`src/rtl/mem_port_arbiter_if.sv`:
```
// CPU / debug request ports and memory port of mem_port_arbiter, grouped as one bundle.
// slave: the arbiter's view; master: the requester/memory side.
interface mem_port_arbiter_if #(
  parameter int unsigned ADDR_W = 16,
  parameter int unsigned DATA_W = 32
);
  logic              cpu_req;
  logic              cpu_we;
  logic [ADDR_W-1:0] cpu_addr;
  logic [DATA_W-1:0] cpu_wdata;
  logic              cpu_gnt;
  logic              cpu_done;
  logic [DATA_W-1:0] cpu_rdata;

  logic              dbg_req;
  logic [ADDR_W-1:0] dbg_addr;
  logic              dbg_gnt;
  logic              dbg_done;
  logic [DATA_W-1:0] dbg_rdata;

  logic              mem_en;
  logic              mem_ren;
  logic              mem_wen;
  logic [ADDR_W-1:0] mem_addr;
  logic [DATA_W-1:0] mem_din;
  logic [DATA_W-1:0] mem_dout;

  logic              busy;

  modport slave (
    input  cpu_req, cpu_we, cpu_addr, cpu_wdata, dbg_req, dbg_addr, mem_dout,
    output cpu_gnt, cpu_done, cpu_rdata, dbg_gnt, dbg_done, dbg_rdata,
    output mem_en, mem_ren, mem_wen, mem_addr, mem_din, busy
  );

  modport master (
    output cpu_req, cpu_we, cpu_addr, cpu_wdata, dbg_req, dbg_addr, mem_dout,
    input  cpu_gnt, cpu_done, cpu_rdata, dbg_gnt, dbg_done, dbg_rdata,
    input  mem_en, mem_ren, mem_wen, mem_addr, mem_din, busy
  );
endinterface

```
`src/rtl/mem_port_arbiter.sv`:
```
// Two-requester (CPU read/write, debug read-only) arbiter for one memory port, registered outputs.
// Define ARB_ROUND_ROBIN_EN for round-robin on simultaneous requests; otherwise the CPU always wins.
module mem_port_arbiter #(
  parameter int unsigned ADDR_W = 16,
  parameter int unsigned DATA_W = 32,
  parameter int unsigned RD_LAT = 3
) (
  input  logic              clk,
  input  logic              reset,
  mem_port_arbiter_if.slave bus
);

  typedef enum logic [1:0] {StIdle, StAccess, StWait, StResp} state_e;

  // Edges counted from ACCESS entry: data capture edge, then RESP entry edge.
  localparam logic [4:0] LatEdge = 5'(RD_LAT);
  localparam logic [4:0] LatDone = 5'(RD_LAT + 1);

  state_e            state_q, state_d;
  logic [4:0]        cnt_q, cnt_d;
  logic              win_dbg_q, win_dbg_d;
  logic              we_q, we_d;
  logic [DATA_W-1:0] hold_q, hold_d;

  logic              cpu_gnt_q, cpu_gnt_d, dbg_gnt_q, dbg_gnt_d;
  logic              cpu_done_q, cpu_done_d, dbg_done_q, dbg_done_d;
  logic [DATA_W-1:0] cpu_rdata_q, cpu_rdata_d, dbg_rdata_q, dbg_rdata_d;
  logic              mem_en_q, mem_en_d, mem_ren_q, mem_ren_d, mem_wen_q, mem_wen_d;
  logic [ADDR_W-1:0] mem_addr_q, mem_addr_d;
  logic [DATA_W-1:0] mem_din_q, mem_din_d;
  logic              busy_q, busy_d;

  logic              pick_dbg;
  logic              new_we;

`ifdef ARB_ROUND_ROBIN_EN
  logic              last_dbg_q, last_dbg_d;
`endif

  always_comb begin
    state_d     = state_q;
    cnt_d       = cnt_q;
    win_dbg_d   = win_dbg_q;
    we_d        = we_q;
    hold_d      = hold_q;
    cpu_gnt_d   = 1'b0;
    dbg_gnt_d   = 1'b0;
    cpu_done_d  = 1'b0;
    dbg_done_d  = 1'b0;
    cpu_rdata_d = cpu_rdata_q;
    dbg_rdata_d = dbg_rdata_q;
    mem_en_d    = mem_en_q;
    mem_ren_d   = mem_ren_q;
    mem_wen_d   = mem_wen_q;
    mem_addr_d  = mem_addr_q;
    mem_din_d   = mem_din_q;
`ifdef ARB_ROUND_ROBIN_EN
    last_dbg_d  = last_dbg_q;
    pick_dbg    = bus.dbg_req & (~bus.cpu_req | ~last_dbg_q);
`else
    pick_dbg    = bus.dbg_req & ~bus.cpu_req;
`endif
    new_we      = ~pick_dbg & bus.cpu_we;

    unique case (state_q)
      StIdle: begin
        if (bus.cpu_req || bus.dbg_req) begin
          state_d    = StAccess;
          cnt_d      = '0;
          win_dbg_d  = pick_dbg;
          we_d       = new_we;
          cpu_gnt_d  = ~pick_dbg;
          dbg_gnt_d  = pick_dbg;
          mem_en_d   = 1'b1;
          mem_ren_d  = ~new_we;
          mem_wen_d  = new_we;
          mem_addr_d = pick_dbg ? bus.dbg_addr : bus.cpu_addr;
          mem_din_d  = new_we ? bus.cpu_wdata : '0;
`ifdef ARB_ROUND_ROBIN_EN
          last_dbg_d = pick_dbg;
`endif
        end
      end
      StAccess, StWait: begin
        cnt_d = cnt_q + 5'd1;
        if (we_q) begin
          state_d    = StResp;
          mem_en_d   = 1'b0;
          mem_wen_d  = 1'b0;
          cpu_done_d = 1'b1;
        end else begin
          state_d = StWait;
          if (cnt_d == LatEdge) begin
            hold_d    = bus.mem_dout;
            mem_en_d  = 1'b0;
            mem_ren_d = 1'b0;
          end
          if (cnt_d == LatDone) begin
            state_d    = StResp;
            cpu_done_d = ~win_dbg_q;
            dbg_done_d = win_dbg_q;
            if (win_dbg_q) dbg_rdata_d = hold_q;
            else           cpu_rdata_d = hold_q;
          end
        end
      end
      StResp:  state_d = StIdle;
      default: state_d = StIdle;
    endcase

    busy_d = (state_d != StIdle);
  end

  always_ff @(posedge clk or posedge reset) begin
    if (reset) begin
      state_q     <= StIdle;
      cnt_q       <= '0;
      win_dbg_q   <= 1'b0;
      we_q        <= 1'b0;
      hold_q      <= '0;
      cpu_gnt_q   <= 1'b0;
      dbg_gnt_q   <= 1'b0;
      cpu_done_q  <= 1'b0;
      dbg_done_q  <= 1'b0;
      cpu_rdata_q <= '0;
      dbg_rdata_q <= '0;
      mem_en_q    <= 1'b0;
      mem_ren_q   <= 1'b0;
      mem_wen_q   <= 1'b0;
      mem_addr_q  <= '0;
      mem_din_q   <= '0;
      busy_q      <= 1'b0;
`ifdef ARB_ROUND_ROBIN_EN
      last_dbg_q  <= 1'b1;
`endif
    end else begin
      state_q     <= state_d;
      cnt_q       <= cnt_d;
      win_dbg_q   <= win_dbg_d;
      we_q        <= we_d;
      hold_q      <= hold_d;
      cpu_gnt_q   <= cpu_gnt_d;
      dbg_gnt_q   <= dbg_gnt_d;
      cpu_done_q  <= cpu_done_d;
      dbg_done_q  <= dbg_done_d;
      cpu_rdata_q <= cpu_rdata_d;
      dbg_rdata_q <= dbg_rdata_d;
      mem_en_q    <= mem_en_d;
      mem_ren_q   <= mem_ren_d;
      mem_wen_q   <= mem_wen_d;
      mem_addr_q  <= mem_addr_d;
      mem_din_q   <= mem_din_d;
      busy_q      <= busy_d;
`ifdef ARB_ROUND_ROBIN_EN
      last_dbg_q  <= last_dbg_d;
`endif
    end
  end

  assign bus.cpu_gnt   = cpu_gnt_q;
  assign bus.dbg_gnt   = dbg_gnt_q;
  assign bus.cpu_done  = cpu_done_q;
  assign bus.dbg_done  = dbg_done_q;
  assign bus.cpu_rdata = cpu_rdata_q;
  assign bus.dbg_rdata = dbg_rdata_q;
  assign bus.mem_en    = mem_en_q;
  assign bus.mem_ren   = mem_ren_q;
  assign bus.mem_wen   = mem_wen_q;
  assign bus.mem_addr  = mem_addr_q;
  assign bus.mem_din   = mem_din_q;
  assign bus.busy      = busy_q;

endmodule

```
`src/flat_wrapper.sv`:
```
// flat-port wrapper written by rule: the top's interface ports become plain ports
module mem_port_arbiter_flat 
#(
  parameter int unsigned ADDR_W = 16,
  parameter int unsigned DATA_W = 32,
  parameter int unsigned RD_LAT = 3
)
  (clk, reset, bus_cpu_req, bus_cpu_we, bus_cpu_addr, bus_cpu_wdata, bus_dbg_req, bus_dbg_addr, bus_mem_dout, bus_cpu_gnt, bus_cpu_done, bus_cpu_rdata, bus_dbg_gnt, bus_dbg_done, bus_dbg_rdata, bus_mem_en, bus_mem_ren, bus_mem_wen, bus_mem_addr, bus_mem_din, bus_busy);
  mem_port_arbiter_if #(.ADDR_W(ADDR_W), .DATA_W(DATA_W)) bus_i ();
  input  logic clk;
  input  logic reset;
  input wire logic [$bits(bus_i.cpu_req)-1:0] bus_cpu_req;
  input wire logic [$bits(bus_i.cpu_we)-1:0] bus_cpu_we;
  input wire logic [$bits(bus_i.cpu_addr)-1:0] bus_cpu_addr;
  input wire logic [$bits(bus_i.cpu_wdata)-1:0] bus_cpu_wdata;
  input wire logic [$bits(bus_i.dbg_req)-1:0] bus_dbg_req;
  input wire logic [$bits(bus_i.dbg_addr)-1:0] bus_dbg_addr;
  input wire logic [$bits(bus_i.mem_dout)-1:0] bus_mem_dout;
  output wire logic [$bits(bus_i.cpu_gnt)-1:0] bus_cpu_gnt;
  output wire logic [$bits(bus_i.cpu_done)-1:0] bus_cpu_done;
  output wire logic [$bits(bus_i.cpu_rdata)-1:0] bus_cpu_rdata;
  output wire logic [$bits(bus_i.dbg_gnt)-1:0] bus_dbg_gnt;
  output wire logic [$bits(bus_i.dbg_done)-1:0] bus_dbg_done;
  output wire logic [$bits(bus_i.dbg_rdata)-1:0] bus_dbg_rdata;
  output wire logic [$bits(bus_i.mem_en)-1:0] bus_mem_en;
  output wire logic [$bits(bus_i.mem_ren)-1:0] bus_mem_ren;
  output wire logic [$bits(bus_i.mem_wen)-1:0] bus_mem_wen;
  output wire logic [$bits(bus_i.mem_addr)-1:0] bus_mem_addr;
  output wire logic [$bits(bus_i.mem_din)-1:0] bus_mem_din;
  output wire logic [$bits(bus_i.busy)-1:0] bus_busy;
  assign bus_i.cpu_req = bus_cpu_req;
  assign bus_i.cpu_we = bus_cpu_we;
  assign bus_i.cpu_addr = bus_cpu_addr;
  assign bus_i.cpu_wdata = bus_cpu_wdata;
  assign bus_i.dbg_req = bus_dbg_req;
  assign bus_i.dbg_addr = bus_dbg_addr;
  assign bus_i.mem_dout = bus_mem_dout;
  assign bus_cpu_gnt = bus_i.cpu_gnt;
  assign bus_cpu_done = bus_i.cpu_done;
  assign bus_cpu_rdata = bus_i.cpu_rdata;
  assign bus_dbg_gnt = bus_i.dbg_gnt;
  assign bus_dbg_done = bus_i.dbg_done;
  assign bus_dbg_rdata = bus_i.dbg_rdata;
  assign bus_mem_en = bus_i.mem_en;
  assign bus_mem_ren = bus_i.mem_ren;
  assign bus_mem_wen = bus_i.mem_wen;
  assign bus_mem_addr = bus_i.mem_addr;
  assign bus_mem_din = bus_i.mem_din;
  assign bus_busy = bus_i.busy;
  mem_port_arbiter #(.ADDR_W(ADDR_W), .DATA_W(DATA_W), .RD_LAT(RD_LAT)) u_core (.clk(clk), .reset(reset), .bus(bus_i));
endmodule
```
`config.mk`:
```
export PLATFORM = asap7
export DESIGN_NAME = mem_port_arbiter_flat
export DESIGN_NICKNAME = d
export VERILOG_FILES = /design/src/rtl/mem_port_arbiter_if.sv /design/src/rtl/mem_port_arbiter.sv /design/src/flat_wrapper.sv
export SDC_FILE = /design/constraint.sdc
export NUM_CORES = 1
export LEC_CHECK = 0
export BUFFER_PORTS_ARGS = -buffer_cell BUFx2_ASAP7_75t_R
export CORE_MARGIN = 1.2
export CORE_UTILIZATION = 49
export CORNER = BC
export DETAILED_ROUTE_END_ITERATION = 12
export PLACE_DENSITY = 0.79
export SLEW_MARGIN = 20
export SYNTH_ARGS = -nofsm -noshare
export SYNTH_HDL_FRONTEND = slang
export SYNTH_SLANG_ARGS = --single-unit
```
`constraint.sdc`:
```
# times in ps, capacitances in fF
create_clock -name clk -period 335 [get_ports clk]
set_input_delay 67 -clock clk [delete_from_list [all_inputs] [get_ports clk]]
set_output_delay 67 -clock clk [all_outputs]
set_load 3 [all_outputs]
```
# Yosys cells after proc, flatten, opt, wreduce, memory -nomap -nowiden
# Index checks and enable logic that the tools add are counted.
# word_totals
out_inout_bits	120
inputBits	101
reg_bits	161
# op_classes
muxes	28
bitwise	7
n_eq_ne	10
n_reduce_logical	13
n_addsub	1
# op_table
operator	count
two-way mux 32 bit	1
two-way mux 1 bit	18
two-way mux 16 bit	1
AND reduction 4 bit	3
case mux 5 bit (2 select lines)	1
AND reduction 3 bit	3
inequality test 2 x 1 -> 1 bit, second input constant	3
case mux 1 bit (2 select lines)	3
case mux 2 bit (3 select lines)	1
adder 5 x 1 -> 5 bit, second input constant	1
== test 5 x 2 -> 1 bit, second input constant	1
== test 5 x 3 -> 1 bit, second input constant	1
two-way mux 5 bit	1
NOT 1 bit	5
== test 2 bit, second input constant	2
two-way mux 2 bit	2
AND reduction 2 bit	2
nonzero test 2 bit	2
inequality test 3 x 1 -> 1 bit, second input constant	1
bitwise AND 1 bit	2
== test 2 x 1 -> 1 bit, second input constant	1
zero test 2 bit	1
inequality test 2 bit, second input constant	1
OR reduction 2 bit	1
logical OR 1 bit	1

# Logic depth before layout (Yosys ltp)
# Gate-level depths: netlist of the first run.
# logic_depth
ltp_word	7
mapped_depth	7
ltp_nobuf	5

# Worst setup path after synthesis of the first run
# OpenSTA, ideal clock, no wires.
# synth_timing
kind	register -> register
from	register u_core.state_q[1]
to	register u_core.hold_q[10]
arrival_ps	175.3
slack_ps	145.1
synth_period_minus_slack_ps	189.9
path_stages_with_launch	7
n_path_buf	2
setup_time_ps	14.6
t_required_ps	320.4
cell_sequence	DFFASRHQNx1 > XNOR2x1 > OR5x1 > BUFx6f > BUFx12f > NAND2x1 > OA21x2
# synth_between
elab_chain_len	3
# synth_lines
item	line_no	rtl
start, declared	mem_port_arbiter.sv:19	state_e state_q, state_d;
start signal, assigned	mem_port_arbiter.sv:116	state_q <= StIdle;
start signal, assigned	mem_port_arbiter.sv:137	state_q <= state_d;
== test 2 x 1 -> 1 bit or == test 2 bit (tied branches)	mem_port_arbiter.sv:65	unique case (state_q)
OR reduction 2 bit (*)	mem_port_arbiter.sv:65	
AND reduction 3 bit (no source line) (*)	-	
end signal, assigned	mem_port_arbiter.sv:141	hold_q <= hold_d;
end, declared	mem_port_arbiter.sv:23	logic [DATA_W-1:0] hold_q, hold_d;
# Every way passes the cells marked *; elsewhere a longest branch is shown, timed or not.
# A chain may end at the register's enable or synchronous reset.

# Worst setup path after layout of the first run
# layout_timing
from	register u_core.state_q[1]
to	register u_core.cpu_rdata_q[17], in the netlist u_core.bus.cpu_rdata[17]
# layout_between
elab_chain_len	3
# layout_lines
item	line_no	rtl
== test 2 x 1 -> 1 bit or == test 2 bit (tied branches)	mem_port_arbiter.sv:65	
OR reduction 2 bit (*)	mem_port_arbiter.sv:65	
AND reduction 4 bit (no source line) (*)	-	
end signal, assigned	mem_port_arbiter.sv:146	cpu_rdata_q <= cpu_rdata_d;
end, declared	mem_port_arbiter.sv:27	logic [DATA_W-1:0] cpu_rdata_q, cpu_rdata_d, dbg_rdata_q, dbg_rdata_d;
# Marks and branches as above.

==> run summary, run 1 <==
Status: complete, no violations
Tcrit/Tclk final: 73.4%
Dpl hpwl: 1640 um
Final hold violation count: 0
Crit-path max FO: 28
Min Tclk post-route: 246 ps
GR Layer Usage M3: 17.1%
Most common cell after layout, fill and taps aside: BUFx2
Critical Path RT: 381 ps
WL final: 2200 um
CTS H-tree lvls: 4
Post-CTS Hold Buffers: 0
Io pins: 221
Total GRT Usage: 9.25%
Placed Cells: 1,123
DR vias: 7,300
Critical path class: reg -> reg
Register area: 61.0 um^2
PortBufs: 220
Die Span Y: 17.0 um
PD cells: 29,000 nW/um^2
Tightest Pin Transition: 183 ps
Worst slack at placement: 92.9 ps
Fin util: 63.8%
Worst Path Arrival: 292 ps
Yosys reg bits: 161
Initial Util: 50.3%
Grt M2 use: 19.1%
Largest net degree at the start of global routing: 62
Fmax: 4.07 GHz
1st-iter DRT viols: 201
Clock skew: 3.37 ps
Routed WL per cell: 1.91 um
HP Class: in -> reg
GPL Wtd Cong: 0.553
Fraction of registers with async set/reset: 100%
Yosys Warn Count: 1
Post-Syn Area per Cell: 0.157 um^2
Area of the core: 208 um^2
Ratio of cells with drive above 1 in the final layout: 38.8%
Antenna viol nets, final: 0
Wl on M2: 714 um
Mapped Cells: 665
Final setup fails: 0
Max Slew Vio Count: 0
Longest Clk Path Bufs: 2
Crit start category: flop
Skew-Pair Late Insertion Delay: 61 ps
FP Rows: 53
TritonCTS clock tree: built
RSZ-0062 raised after global routing: false
Worst vdd ir: 7620 uV
Final WS setup: 89.1 ps
Clock transition at path regs: 13 ps
GR M4 Demand/Resource: 6.86%
Unique masters post-synth: 28
Max-Cap Viols: 0
Leakage power: 60.2 nW
DR WL M3: 995 um
PnR Total Power: 3.85 mW
Nets: 1,137
Root buf cell: BUFx4
CTS buffer count: 17
Residual DRC: 0
Global route total overflow: 0
Pre-Repair DR Iteration Count: 4
Area of the multi-input gates: 33.1 um^2
DR WL M4: 398 um
Setup crit end kind: flop
Busiest grt layer: M2
First-pass GRT wire length: 3440 um
CTS Sinks: 161
Number of global-route vias before repair: 6,960
Final-layout fill cell count: 1,038
Most frequent cells in the layout: BUFx2, DFFASRHQNx1, TIEHIx1, INVx1, OA21x2
Post-synth top flop: DFFASRHQNx1
Share of the yosys chip area belonging to registers: 58.4%
Die ar.: 289 um^2
Antenna diode instance count: 0
Synth Cell Area: 105 um^2
Final setup TNS: 0 ps
Postcts setup bufs: 0
Finished Layout Cells: 1,155
Die X: 17.0 um
Resize count post-CTS: 0
Synthesis-to-layout area growth: 27.0%
Max_slew headroom: 42.9%
Vias per cell: 6.32
==> critical path, cell delays in order (launching register included) <==
cell,delay [ps]
DFFASRHQNx1,52
XNOR2x1,31
INVx4,16
AND4x2,67
BUFx6f,33
OA21x2,21
==> synthesized netlist by cell type (5+ instances only) <==
| master | number | area (um^2) |
|---|---|---|
| DFFASRHQNx1 | 161 | 61.0 |
| INVx1 | 128 | 5.60 |
| OA21x2 | 80 | 8.16 |
| NAND2x1 | 68 | 5.95 |
| AOI21x1 | 36 | 4.20 |
| AND2x2 | 35 | 3.06 |
| AO32x1 | 33 | 3.85 |
| AND3x1 | 19 | 1.66 |
| AO21x1 | 19 | 1.66 |
| OR2x2 | 19 | 1.66 |
| BUFx2 | 18 | 1.31 |
| BUFx3 | 11 | 0.962 |
| BUFx12f | 7 | 1.84 |
| NOR2x1 | 5 | 0.437 |
==> flip-flops by register name, indices dropped and copies added (netlist names), 2 cells and up <==
signal / flops
u_core.hold_q: 32
u_core.bus.cpu_rdata: 32
u_core.bus.mem_din: 32
u_core.cnt_q: 5
u_core.bus.mem_addr: 16
u_core.bus.dbg_rdata: 32
u_core.state_q: 2
==> power breakdown <==
group	total [mW]	internal, mW	switching [mW]
sequential	1.48	1.24	0.236
combinational	1.67	0.804	0.869
clock	0.693	0.405	0.288
total	3.85	2.45	1.39
==> metrics by stage <==
step,hold slack (ps),area [um^2]
after floorplan,43.3,112
after global placement,44.2,127
after detailed placement,44.3,127
after CTS,16.5,133
after global routing,15.5,133
final,18.5,133
==> kinds of logic (layout without fill, tap and decap cells) <==
group	Yosys count	count (layout)	share of synthesized area, %
AND/OR/NAND/NOR	156	156	13.3
XOR/XNOR	2	2	0.321
AO/OA/AOI/OAI	176	176	18.1
flip-flops	161	161	58.4
buffers and inverters	169	393	9.93
other	1	161	0.0419
==> layout make-up <==
cell class / instances / area share [%]
well taps: 106 / 2.33
clock inverters: 9 / 0.604
inverters: 129 / 4.31
repair buffers: 232 / 13.1
tie cells: 161 / 5.31
multi-input cells: 334 / 24.9
clock buffers: 23 / 3.50
flip-flops and latches: 161 / 46.0
==> layer usage <==
metal / vias up / part of all wire, %
M6: 0 / 0
M3: 546 / 45
M1: 2701 / -
M7: - / 0
M2: 3953 / 32
M4: 100 / 18
M5: 0 / 4.2
==> worst paths after layout <==
kind	from	endpoint	slack (ps)	cells after the start
hold reg to reg	u_core.hold_q[11]$_DFFE_PP0P_	u_core.bus.dbg_rdata[11]$_DFFE_PP0P_	41	1
hold / removal	bus_cpu_wdata[18]	u_core.bus.mem_din[18]$_DFFE_PP0P_	18	2
setup / recovery	u_core.state_q[1]$_DFF_PP0_	u_core.bus.cpu_rdata[17]$_DFFE_PP0P_	89	5
setup reg to reg	u_core.state_q[1]$_DFF_PP0_	u_core.bus.cpu_rdata[17]$_DFFE_PP0P_	89	5
max in group asynchronous	reset	u_core.bus.dbg_rdata[15]$_DFFE_PP0P_	201	3
min in group asynchronous	reset	u_core.hold_q[6]$_DFFE_PP0P_	20	2
No activity file was read; power rests on OpenSTA's default activity.
==> run 2: changes to the inputs <==
==> constraint.sdc (replaced) <==
# times in ps, capacitances in fF
create_clock -name clk -period 225 [get_ports clk]
set_input_delay 45 -clock clk [delete_from_list [all_inputs] [get_ports clk]]
set_output_delay 45 -clock clk [all_outputs]
set_load 3 [all_outputs]
==> run summary, run 2 (synthesis gave the netlist of run 1 again) <==
Status: complete, no violations (unchanged)
Setup crit end kind: flop (unchanged)
Critical path class: reg -> reg (unchanged)
Number of global-route vias before repair: 7,194 (was 6,960)
Resize count post-CTS: 0 (unchanged)
Final setup TNS: 0 ps (unchanged)
WL final: 2280 um (was 2200 um)
CTS Sinks: 161 (unchanged)
Residual DRC: 0 (unchanged)
DR vias: 7,565 (was 7,300)
Global route total overflow: 0 (unchanged)
Crit-path max FO: 36 (was 28)
1st-iter DRT viols: 176 (was 201)
GR M4 Demand/Resource: 6.26% (was 6.86%)
Leakage power: 64.2 nW (was 60.2 nW)
Most common cell after layout, fill and taps aside: BUFx2 (unchanged)
Fin util: 66.7% (was 63.8%)
Grt M2 use: 21.1% (was 19.1%)
Nets: 1,213 (was 1,137)
Critical Path RT: 272 ps (was 381 ps)
Root buf cell: BUFx4 (unchanged)
Vias per cell: 6.15 (was 6.32)
HP Class: in -> reg (unchanged)
Hold Crit Depth: 3 (was 2)
RSZ-0062 raised after global routing: false (unchanged)
First-pass GRT wire length: 3640 um (was 3440 um)
PnR Total Power: 5.73 mW (was 3.85 mW)
Hold worst-path end: u_core.bus.mem_din[4]$_DFFE_PP0P_ (was u_core.bus.mem_din[18]$_DFFE_PP0P_)
Hold_sp: bus_cpu_wdata[4] (was bus_cpu_wdata[18])
Worst Path Arrival: 268 ps (was 292 ps)
Antenna diode instance count: 0 (unchanged)
GPL Wtd Cong: 0.552 (was 0.553)
Clock skew: 4.06 ps (was 3.37 ps)
Clock transition at path regs: 15 ps (was 13 ps)
Fmax: 4.52 GHz (was 4.07 GHz)
Tcrit/Tclk final: 98.2% (was 73.4%)
Longest Clk Path Bufs: 2 (unchanged)
Routed WL per cell: 1.86 um (was 1.91 um)
Antenna viol nets, final: 0 (unchanged)
Setup slack, reg-to-reg: 4 ps (was 89 ps)
Initial Util: 50.3% (unchanged)
Die X: 17.0 um (unchanged)
Worst vdd ir: 10,400 uV (was 7620 uV)
TritonCTS clock tree: built (unchanged)
Max_slew headroom: 69.7% (was 42.9%)
Total GRT Usage: 9.83% (was 9.25%)
Max-Cap Viols: 0 (unchanged)
Pre-Repair DR Iteration Count: 4 (unchanged)
Reg2reg start: u_core.state_q[1]$_DFF_PP0_ (unchanged)
CTS buffer count: 17 (unchanged)
Area of the core: 208 um^2 (unchanged)
PD cells: 41,300 nW/um^2 (was 29,000 nW/um^2)
FP Rows: 53 (unchanged)
Busiest grt layer: M2 (unchanged)
Tightest Pin Transition: 97.0 ps (was 183 ps)
Die Span Y: 17.0 um (unchanged)
Cells on worst reg2reg path: 5 (unchanged)
Reg-to-reg critical path endpoint: u_core.hold_q[9]$_DFFE_PP0P_ (was u_core.bus.cpu_rdata[17]$_DFFE_PP0P_)
Most frequent cells in the layout: BUFx2, DFFASRHQNx1, TIEHIx1, INVx1, OA21x2 (unchanged)
Die ar.: 289 um^2 (unchanged)
Synthesis-to-layout area growth: 32.6% (was 27.0%)
CTS H-tree lvls: 4 (unchanged)
PortBufs: 220 (unchanged)
Dpl hpwl: 1640 um (about the same)
Ratio of cells with drive above 1 in the final layout: 42.9% (was 38.8%)
Final setup fails: 0 (unchanged)
Min Tclk post-route: 221 ps (was 246 ps)
GR Layer Usage M3: 18.6% (was 17.1%)
Skew-Pair Late Insertion Delay: 62 ps (was 61 ps)
Final hold violation count: 0 (unchanged)
Max Slew Vio Count: 0 (unchanged)
Crit start category: flop (unchanged)
Largest net degree at the start of global routing: 39 (was 62)
Io pins: 221 (unchanged)
[run 2: cell types whose count changed in the layout (fill, tap and decap cells not counted), sizes merged]
cell / before / now
CKINVDC: 0 / 1
BUF: 255 / 329
[run 2: power by group]
group	internal (mW)	leakage, nW	switching, mW	total (mW)
combinational	1.24	41.1	1.31	2.55
sequential	1.85	18.5	0.347	2.20
clock	0.546	4.63	0.432	0.978
[run 2: worst max-delay path: stages (launching register included)]
cell         delay, ps
DFFASRHQNx1         51
XNOR2x1             31
OR5x2               46
BUFx6f              21
NAND2x1             18
OA21x2              18
[run 2: timing repair]
action	4_1_cts	5_1_grt
hold buffers	65	0
endpoints found under the hold margin	65	0
setup buffers	0	0
[run 2: layout make-up]
cell class	count	area (um^2)
Fill cell	1038	69.3
Inverter	129	5.72
Tap cell	106	3.09
Clock buffer	21	4.18
Timing Repair Buffer	308	23.4
Tie cell	161	7.04
Sequential cell	161	61.0
Multi-Input combinational cell	334	33.1
Clock inverter	10	1.09
[run 2: worst max-delay path by stage]
stage / start / end / slack, ps
floorplan: reset / u_core.bus.busy$_DFF_PP0_ / 34
global placement: u_core.state_q[1]$_DFF_PP0_ / u_core.hold_q[16]$_DFFE_PP0P_ / 26
detailed placement: u_core.state_q[1]$_DFF_PP0_ / u_core.hold_q[9]$_DFFE_PP0P_ / 22
CTS: u_core.state_q[1]$_DFF_PP0_ / u_core.hold_q[24]$_DFFE_PP0P_ / 20
global route: u_core.state_q[1]$_DFF_PP0_ / u_core.hold_q[9]$_DFFE_PP0P_ / 5
finish: u_core.state_q[1]$_DFF_PP0_ / u_core.hold_q[9]$_DFFE_PP0P_ / 4
[run 2: routing by layer]
| metal | routed length (um) | vias up |
|---|---|---|
| M3 | 1050 | 559 |
| M4 | 382 | 107 |
| M1 | - | 2853 |
| M2 | 760 | 4042 |
| M5 | 90 | 4 |
| M7 | 0 | - |
| M6 | 0 | 0 |
[run 2: stage by stage]
step / hold slack [ps] / worst slack, ps / instance area, um^2 / instances
final: 6.74 / 3.94 / 139 / 1230
after global routing: 3.86 / 5.39 / 139 / 1230
after CTS: 5.76 / 19.9 / 139 / 1230
after detailed placement: 44.8 / 22.5 / 129 / 1134
after global placement: 44.6 / 25.5 / 129 / 1134
after floorplan: 43.3 / 33.8 / 112 / 825
==> run 3: changes to the inputs <==
--- a/config.mk
+++ b/config.mk
@@ -6,11 +6,12 @@
 export NUM_CORES = 1
 export LEC_CHECK = 0
 export BUFFER_PORTS_ARGS = -buffer_cell BUFx2_ASAP7_75t_R
+export CORE_ASPECT_RATIO = 0.9
 export CORE_MARGIN = 1.2
-export CORE_UTILIZATION = 49
+export CORE_UTILIZATION = 58
 export CORNER = BC
 export DETAILED_ROUTE_END_ITERATION = 12
-export PLACE_DENSITY = 0.79
+export PLACE_DENSITY = 0.87
 export SLEW_MARGIN = 20
 export SYNTH_ARGS = -nofsm -noshare
 export SYNTH_HDL_FRONTEND = slang
==> constraint.sdc (replaced) <==
# times in ps, capacitances in fF
create_clock -name clk -period 270 [get_ports clk]
set_input_delay 54 -clock clk [delete_from_list [all_inputs] [get_ports clk]]
set_output_delay 54 -clock clk [all_outputs]
set_load 3 [all_outputs]
==> run summary, run 3 (synthesis gave the netlist of run 1 again) <==
Leakage power: 60.1 nW (was 64.2 nW)
PD cells: 35,600 nW/um^2 (was 41,300 nW/um^2)
Die ar.: 250 um^2 (was 289 um^2)
Nets: 1,140 (was 1,213)
First-pass GRT wire length: 3450 um (was 3640 um)
Most common cell after layout, fill and taps aside: BUFx2 (unchanged)
Grt M2 use: 23.1% (was 21.1%)
Register area: 61.0 um^2 (unchanged)
Area of the core: 175 um^2 (was 208 um^2)
WL final: 2150 um (was 2280 um)
Tcrit/Tclk final: 80.9% (was 98.2%)
Worst vdd ir: 8840 uV (was 10,400 uV)
Resize count post-CTS: 0 (unchanged)
Wl on M2: 706 um (was 760 um)
Post-CTS Hold Buffers: 0 (was 65)
Die Span Y: 15.1 um (was 17.0 um)
Residual DRC: 0 (unchanged)
1st-iter DRT viols: 270 (was 176)
HP Class: in -> async (was in -> reg)
Initial Util: 59.7% (was 50.3%)
Critical Path RT: 317 ps (was 272 ps)
Cells on worst reg2reg path: 5 (unchanged)
GR Layer Usage M3: 19.3% (was 18.6%)
Clock skew: 3.37 ps (was 4.06 ps)
Cell area after layout: 133 um^2 (was 139 um^2)
RSZ-0062 raised after global routing: false (unchanged)
Root buf cell: BUFx4 (unchanged)
Routed WL per cell: 1.88 um (was 1.86 um)
Ratio of cells with drive above 1 in the final layout: 39.0% (was 42.9%)
Final setup TNS: 0 ps (unchanged)
Worst Path Arrival: 265 ps (was 268 ps)
Max_slew headroom: 66.4% (was 69.7%)
Io pins: 221 (unchanged)
TritonCTS clock tree: built (unchanged)
Area after DPL: 127 um^2 (was 129 um^2)
PortBufs: 220 (unchanged)
Tightest Pin Transition: 108 ps (was 97.0 ps)
DR WL M4: 337 um (was 382 um)
DR vias: 7,376 (was 7,565)
Setup crit end kind: flop (unchanged)
Vias per cell: 6.45 (was 6.15)
Final-layout fill cell count: 857 (was 1,038)
CTS buffer count: 17 (unchanged)
Final setup fails: 0 (unchanged)
Max Slew Vio Count: 0 (unchanged)
Largest net degree at the start of global routing: 54 (was 39)
Crit-path max FO: 39 (was 36)
CTS Sinks: 161 (unchanged)
Pre-Repair DR Iteration Count: 4 (unchanged)
Die X: 16.5 um (was 17.0 um)
GR M4 Demand/Resource: 5.92% (was 6.26%)
Fin util: 75.7% (was 66.7%)
Max-Cap Viols: 0 (unchanged)
Crit start category: flop (unchanged)
Critical path class: reg -> reg (unchanged)
GPL Wtd Cong: 0.596 (was 0.552)
DR WL M3: 978 um (was 1050 um)
Area of the multi-input gates: 33.1 um^2 (unchanged)
Min Tclk post-route: 218 ps (was 221 ps)
Busiest grt layer: M2 (unchanged)
Postcts setup bufs: 0 (unchanged)
CTS H-tree lvls: 4 (unchanged)
Antenna viol nets, final: 0 (unchanged)
FP Rows: 46 (was 53)
Dpl hpwl: 1590 um (was 1640 um)
Hold Slack: 3.00 ps (was 6.74 ps)
Number of global-route vias before repair: 6,962 (was 7,194)
Skew-Pair Late Insertion Delay: 62 ps (about the same)
Synthesis-to-layout area growth: 26.8% (was 32.6%)
Longest Clk Path Bufs: 2 (unchanged)
Setup slack, reg-to-reg: 52 ps (was 4 ps)
Fmax: 4.58 GHz (was 4.52 GHz)
Global route total overflow: 0 (unchanged)
Status: complete, no violations (unchanged)
Antenna diode instance count: 0 (unchanged)
Clock transition at path regs: 13 ps (was 15 ps)
Final hold violation count: 0 (unchanged)
PnR Total Power: 4.72 mW (was 5.73 mW)
Most frequent cells in the layout: BUFx2, DFFASRHQNx1, TIEHIx1, INVx1, OA21x2 (unchanged)
Total GRT Usage: 10.5% (was 9.83%)
Reg-to-reg critical path endpoint: u_core.bus.cpu_rdata[30]$_DFFE_PP0P_ (was u_core.hold_q[9]$_DFFE_PP0P_)
Reg2reg start: u_core.state_q[1]$_DFF_PP0_ (unchanged)
## run 3: worst max path at each step
stage / start / depth (start not counted) / endpoint / slack (ps)
floorplan: reset / 1 / u_core.bus.busy$_DFF_PP0_ / 70
global placement: u_core.state_q[1]$_DFF_PP0_ / 5 / u_core.hold_q[8]$_DFFE_PP0P_ / 68
detailed placement: u_core.state_q[1]$_DFF_PP0_ / 5 / u_core.hold_q[13]$_DFFE_PP0P_ / 63
CTS: u_core.state_q[1]$_DFF_PP0_ / 5 / u_core.hold_q[12]$_DFFE_PP0P_ / 60
global route: u_core.state_q[1]$_DFF_PP0_ / 5 / u_core.hold_q[27]$_DFFE_PP0P_ / 45
finish: u_core.state_q[1]$_DFF_PP0_ / 5 / u_core.bus.cpu_rdata[30]$_DFFE_PP0P_ / 52
## run 3: metal layers
layer,vias to the layer above,part of all wire [%]
M7,-,0
M1,2708,-
M2,3901,33
M3,640,46
M5,0,5.7
M6,0,0
M4,127,16
## run 3: power by group
part	total, mW	leakage [nW]	switching [mW]	internal (mW)
clock	0.804	4.55	0.377	0.427
combinational	2.08	37.1	1.08	0.999
sequential	1.84	18.5	0.293	1.54
## run 3: per-stage QoR
stage / cells / setup slack, ps
after floorplan: 825 / 69.8
after global placement: 1112 / 67.7
after detailed placement: 1112 / 63.3
after CTS: 1144 / 59.8
after global routing: 1144 / 45.4
final: 1144 / 51.6
## run 3: layout make-up
type	count	area share (%)
clock buffers	20	2.90
clock inverters	12	1.20
inverters	129	4.31
multi-input cells	334	24.9
flip-flops and latches	161	46.0
well taps	92	2.02
tie cells	161	5.31
repair buffers	235	13.3
## run 3: critical path: stages (launching register included)
cell and delay (ps):
DFFASRHQNx1 51, XNOR2x1 31, INVx4 16, AND4x2 30, BUFx6f 19, OA21x2 28
